$ cat config.mk
export PLATFORM = ihp-sg13g2
export DESIGN_NAME = uart_tx_ctrl
export DESIGN_NICKNAME = d
export VERILOG_FILES = /design/src/rtl/uart_tx_pkg.sv /design/src/rtl/uart_tx_ctrl.sv
export SDC_FILE = /design/constraint.sdc
export NUM_CORES = 1
export LEC_CHECK = 0
export BUFFER_PORTS_ARGS = -buffer_cell sg13g2_buf_1
export CAP_MARGIN = 20
export CORE_AREA = 18 18 81 84
export CTS_CLUSTER_DIAMETER = 40
export DETAILED_ROUTE_END_ITERATION = 6
export DIE_AREA = 0 0 99 102
export GPL_TIMING_DRIVEN = 0
export PLACE_DENSITY = 0.4
export SLEW_MARGIN = 10
export SYNTH_ARGS = -nofsm -noshare
export SYNTH_HDL_FRONTEND = slang
export SYNTH_SLANG_ARGS = --single-unit
$ cat constraint.sdc
create_clock -name CLK -period 1 [get_ports CLK]
set_input_delay 0.1 -clock CLK [delete_from_list [all_inputs] [get_ports CLK]]
set_output_delay 0.1 -clock CLK [all_outputs]
set_load 0.05 [all_outputs]
$ cat src/rtl/uart_tx_pkg.sv
// Shared types and constants for the UART transmit frame sequencer.
// Optional feature macro: UART_TX_STOP2_EN (adds a second stop-bit state).
package uart_tx_pkg;

    // Frame sequencer states; STOP2 exists only when two stop bits are built in
    typedef enum logic [2:0] {
        IDLE   = 3'd0,
        START  = 3'd1,
        DATA   = 3'd2,
        PARITY = 3'd3,
        STOP   = 3'd4
`ifdef UART_TX_STOP2_EN
        ,
        STOP2  = 3'd5
`endif
    } state_t;

    // TX output mux select encoding; must match the mux datapath
    localparam logic [1:0] SEL_START = 2'b00;
    localparam logic [1:0] SEL_STOP  = 2'b01;
    localparam logic [1:0] SEL_DATA  = 2'b10;
    localparam logic [1:0] SEL_PAR   = 2'b11;

    // Bit counter width for a given data width, never below one bit
    function automatic int unsigned cnt_width(input int unsigned w);
        return (w > 1) ? $clog2(w) : 1;
    endfunction

endpackage

$ cat src/rtl/uart_tx_ctrl.sv
// UART transmit frame sequencer: start, data bits, optional parity, stop.
// Drives the TX mux select and the serializer load/shift strobes.
// Optional feature macro: UART_TX_STOP2_EN (second stop bit; accept moves to STOP2).
module uart_tx_ctrl
    import uart_tx_pkg::*;
#(
    parameter int unsigned DATA_WIDTH = 8
) (
    input  logic       CLK,
    input  logic       RST,
    input  logic       data_valid,
    input  logic       par_en,
    output logic       load,
    output logic       ser_en,
    output logic [1:0] mux_sel,
    output logic       busy
);

    localparam int unsigned    CNT_W    = cnt_width(DATA_WIDTH);
    localparam logic [CNT_W-1:0] LAST_BIT = CNT_W'(DATA_WIDTH - 1);

    state_t           state;
    logic [CNT_W-1:0] bit_cnt;
    logic             par_q;
    logic             accept_win;

    // Accept window: idle, or the final stop cycle for back-to-back frames
`ifdef UART_TX_STOP2_EN
    assign accept_win = (state == IDLE) || (state == STOP2);
`else
    assign accept_win = (state == IDLE) || (state == STOP);
`endif

    // Load strobe is combinational so the serializer captures data in the accept cycle
    assign load = data_valid & accept_win;

    // State, bit counter, parity latch and registered Moore outputs of the next state
    always_ff @(posedge CLK or negedge RST) begin
        if (!RST) begin
            state   <= IDLE;
            bit_cnt <= '0;
            par_q   <= 1'b0;
            mux_sel <= SEL_STOP;
            ser_en  <= 1'b0;
            busy    <= 1'b0;
        end else begin
            ser_en <= 1'b0;
            case (state)
                IDLE: begin
                    if (load) begin
                        state   <= START;
                        par_q   <= par_en;
                        mux_sel <= SEL_START;
                        busy    <= 1'b1;
                    end else begin
                        mux_sel <= SEL_STOP;
                        busy    <= 1'b0;
                    end
                end
                START: begin
                    state   <= DATA;
                    bit_cnt <= '0;
                    mux_sel <= SEL_DATA;
                    ser_en  <= 1'b1;
                    busy    <= 1'b1;
                end
                DATA: begin
                    bit_cnt <= bit_cnt + CNT_W'(1);
                    busy    <= 1'b1;
                    if (bit_cnt == LAST_BIT) begin
                        if (par_q) begin
                            state   <= PARITY;
                            mux_sel <= SEL_PAR;
                        end else begin
                            state   <= STOP;
                            mux_sel <= SEL_STOP;
                        end
                    end else begin
                        mux_sel <= SEL_DATA;
                        ser_en  <= 1'b1;
                    end
                end
                PARITY: begin
                    state   <= STOP;
                    mux_sel <= SEL_STOP;
                    busy    <= 1'b1;
                end
`ifdef UART_TX_STOP2_EN
                STOP: begin
                    state   <= STOP2;
                    mux_sel <= SEL_STOP;
                    busy    <= 1'b1;
                end
                STOP2: begin
`else
                STOP: begin
`endif
                    if (load) begin
                        state   <= START;
                        par_q   <= par_en;
                        mux_sel <= SEL_START;
                        busy    <= 1'b1;
                    end else begin
                        state   <= IDLE;
                        mux_sel <= SEL_STOP;
                        busy    <= 1'b0;
                    end
                end
                default: begin
                    state   <= IDLE;
                    mux_sel <= SEL_STOP;
                    busy    <= 1'b0;
                end
            endcase
        end
    end

endmodule

==> impl_metrics.ini <==
[outcome]
status = complete, no violations

[clock_network]
hold_buffers = 0
cts.sinks = 11
worstSkewPairLatency_ps = 170
cts_root_buf = buf_2
h-tree-depth = 1
cts.path.max_buffers = 2
cts.reportedPaths.clkPinSlew_ps = 70
cts_buffers = 3
cts_tree = built

[synth]
synthTopCellsByArea = dfrbpq_1, o21ai_1, buf_8
yosysTopAreaCell = dfrbpq_1
synth_cell_types = 19
syn_nets = 58
synth_cells = 54
yosys_warnings = 1
netlist.area_leader.share_pct = 55.9
ys_seq_area_share_pct = 55.9
synthFlopType = dfrbpq_1
synthTopCellsByCount = dfrbpq_1, o21ai_1, nand3_1
ys_ff_latch = 11
syn_area_um2 = 963
syn_avg_cell_area_um2 = 17.8

[flow_run]
max-cap-violations = 0

[routing]
dr.pass1.iters = 4
dr_total_vias = 411
ant_nets = 0
wl_per_cell_um = 23.3
routed_via_density = 5.79
drt_iter0_markers = 41
routed_wl_um = 1650
drc = 0

[setup_path]
worst_setup_path_start_kind = flip-flop
critPathRequiredTime_ps = 900
worst-setup-path-type = flip-flop to primary output
critPathCaptureType = primary output
cp_slowest_cell = dfrbpq_2
cpPeakStageDelay_ps = 200
cp_common_cell = buf_8
cp.arrival_ps = 820
crit_chain = buf_8 > buf_4 > nor2_2 > nand2_2 > inv_2 > buf_8
cp_max_fo = 8

[sta]
hold_viol_final = 0
setup_viol = 0
fin_crit_sh_pct = 91.7
worst_slack_ps = 83.4
slew_violations = 0
drv_fanout = 0
fmax_ghz = 1.09
min_period_ps = 917
finClkSkew_ps = 1.72
rsz0062_at_grt = false
tightest_slew_ps = 250
tns_ps = 0
whs_ps = 118
relSlewSlack_pct = 90.0

[floorplanning]
taps = 0
die_x_um = 99
ioPinCount = 9
start_util_pct = 24.0
design.core.area_um2 = 4010
floorplan.rows = 17
dieArea_um2 = 10100
die_h_um = 102

[pwr]
power.density_nw_per_um2 = 1530
vdd_drop_max_mv = 4.02
p_leak_nw = 184
power.total_mw = 1.72

[placed_design]
gp_congestion = 0.436
portBuffers = 8
place.detailed.hpwl_um = 1190
dp_slack_ps = 25.4

[final_layout]
antenna_cells = 0
layout-drive-gt1-share_pct = 22.5
syn2layout_area_growth_pct = 16.4
n_fill_cell = 282
num-nets-final = 76

[min_path]
hold_class = input pin to flip-flop

[global_route]
grt_overflow = 0
grt_pass1_wl_um = 2920
grt_max_degree = 9
grt_pass1_vias = 465
global_route.usage.total_pct = 2.81
antenna_found_initial = 0
[flip-flops by register name, indices dropped and copies added, names as in the netlist]
name,flops
busy,1
mux_sel,2
state,3
par_q,1
ser_en,1
bit_cnt,3
[critical path, delay by kind of cell, from the launching register on]
family / cells / cell delay (ps)
buffers and inverters: 4 / 290
DFF: 1 / 200
and+or+nand+nor: 2 / 150
[layout by cell type (no fill, tap or decap)]
cell	instances
buf_4	1
mux2_1	1
nand3_1	5
o21ai_1	11
a22oi_1	1
inv_2	2
dfrbpq_1	10
buf_1	11
dfrbpq_2	1
nor3_1	2
nor2b_1	2
nand2_2	2
nor2_2	2
nand2b_1	1
inv_1	3
buf_2	3
and3_2	1
nor2b_2	1
nor2_1	3
a21oi_1	3
nand2_1	1
buf_8	3
or3_1	1
[worst paths after layout]
path,start,to,slack (ps),cells past startpoint
min reg2reg,par_q,state[0],340,2
max reg2reg,state[2],bit_cnt[2],100,6
max in group asynchronous,RST,bit_cnt[0],520,2
max,state[0],load,80,6
min in group asynchronous,RST,ser_en,160,1
min,par_en,par_q,120,2
[cell families after synthesis]
family | after synthesis | share of synthesized area [%]
multiplexers | 1 | 1.88
AND/OR/NAND/NOR | 21 | 20.5
flip-flops | 11 | 55.9
buffers and inverters | 6 | 7.34
AO/OA/AOI/OAI | 15 | 14.3
[area by class of cell]
cell class | instances | area [um2] | area share [%]
Clock inverter | 1 | 5.44 | 0.485
Multi-Input combinational cell | 37 | 357 | 31.9
Inverter | 4 | 25.4 | 2.27
Buffer | 2 | 47.2 | 4.21
Clock buffer | 3 | 27.2 | 2.43
Sequential cell | 11 | 541 | 48.2
Timing Repair Buffer | 13 | 118 | 10.5
[per-stage QoR]
step | util, % | instances | cell area [um2]
6_report | 28.0 | 71 | 1120
5_1_grt | 28.0 | 71 | 1120
4_1_cts | 27.4 | 70 | 1100
3_5_place_dp | 26.0 | 65 | 1040
3_3_place_gp | 25.5 | 62 | 1020
2_1_floorplan | - | 54 | 963
[layer usage]
layer   up-vias  wire (um)  track usage, %
Metal3        6        666            3.94
Metal5        -          0               0
Metal4        0         47               0
Metal2      177        938            7.66
Metal1      228          -               -
[what timing repair did]
action | in CTS | in global routing
pin swaps | 1 | 2
endpoints found under the setup margin | 1 | 2
resized for setup | 5 | 3
setup buffers | 1 | 1
[report_power, final]
group          switching (mW)  total, mW  internal, mW
clock                  0.0996      0.163        0.0632
sequential             0.0854      0.943         0.858
combinational           0.380      0.614         0.234
No activity file was read; power rests on OpenSTA's default activity.
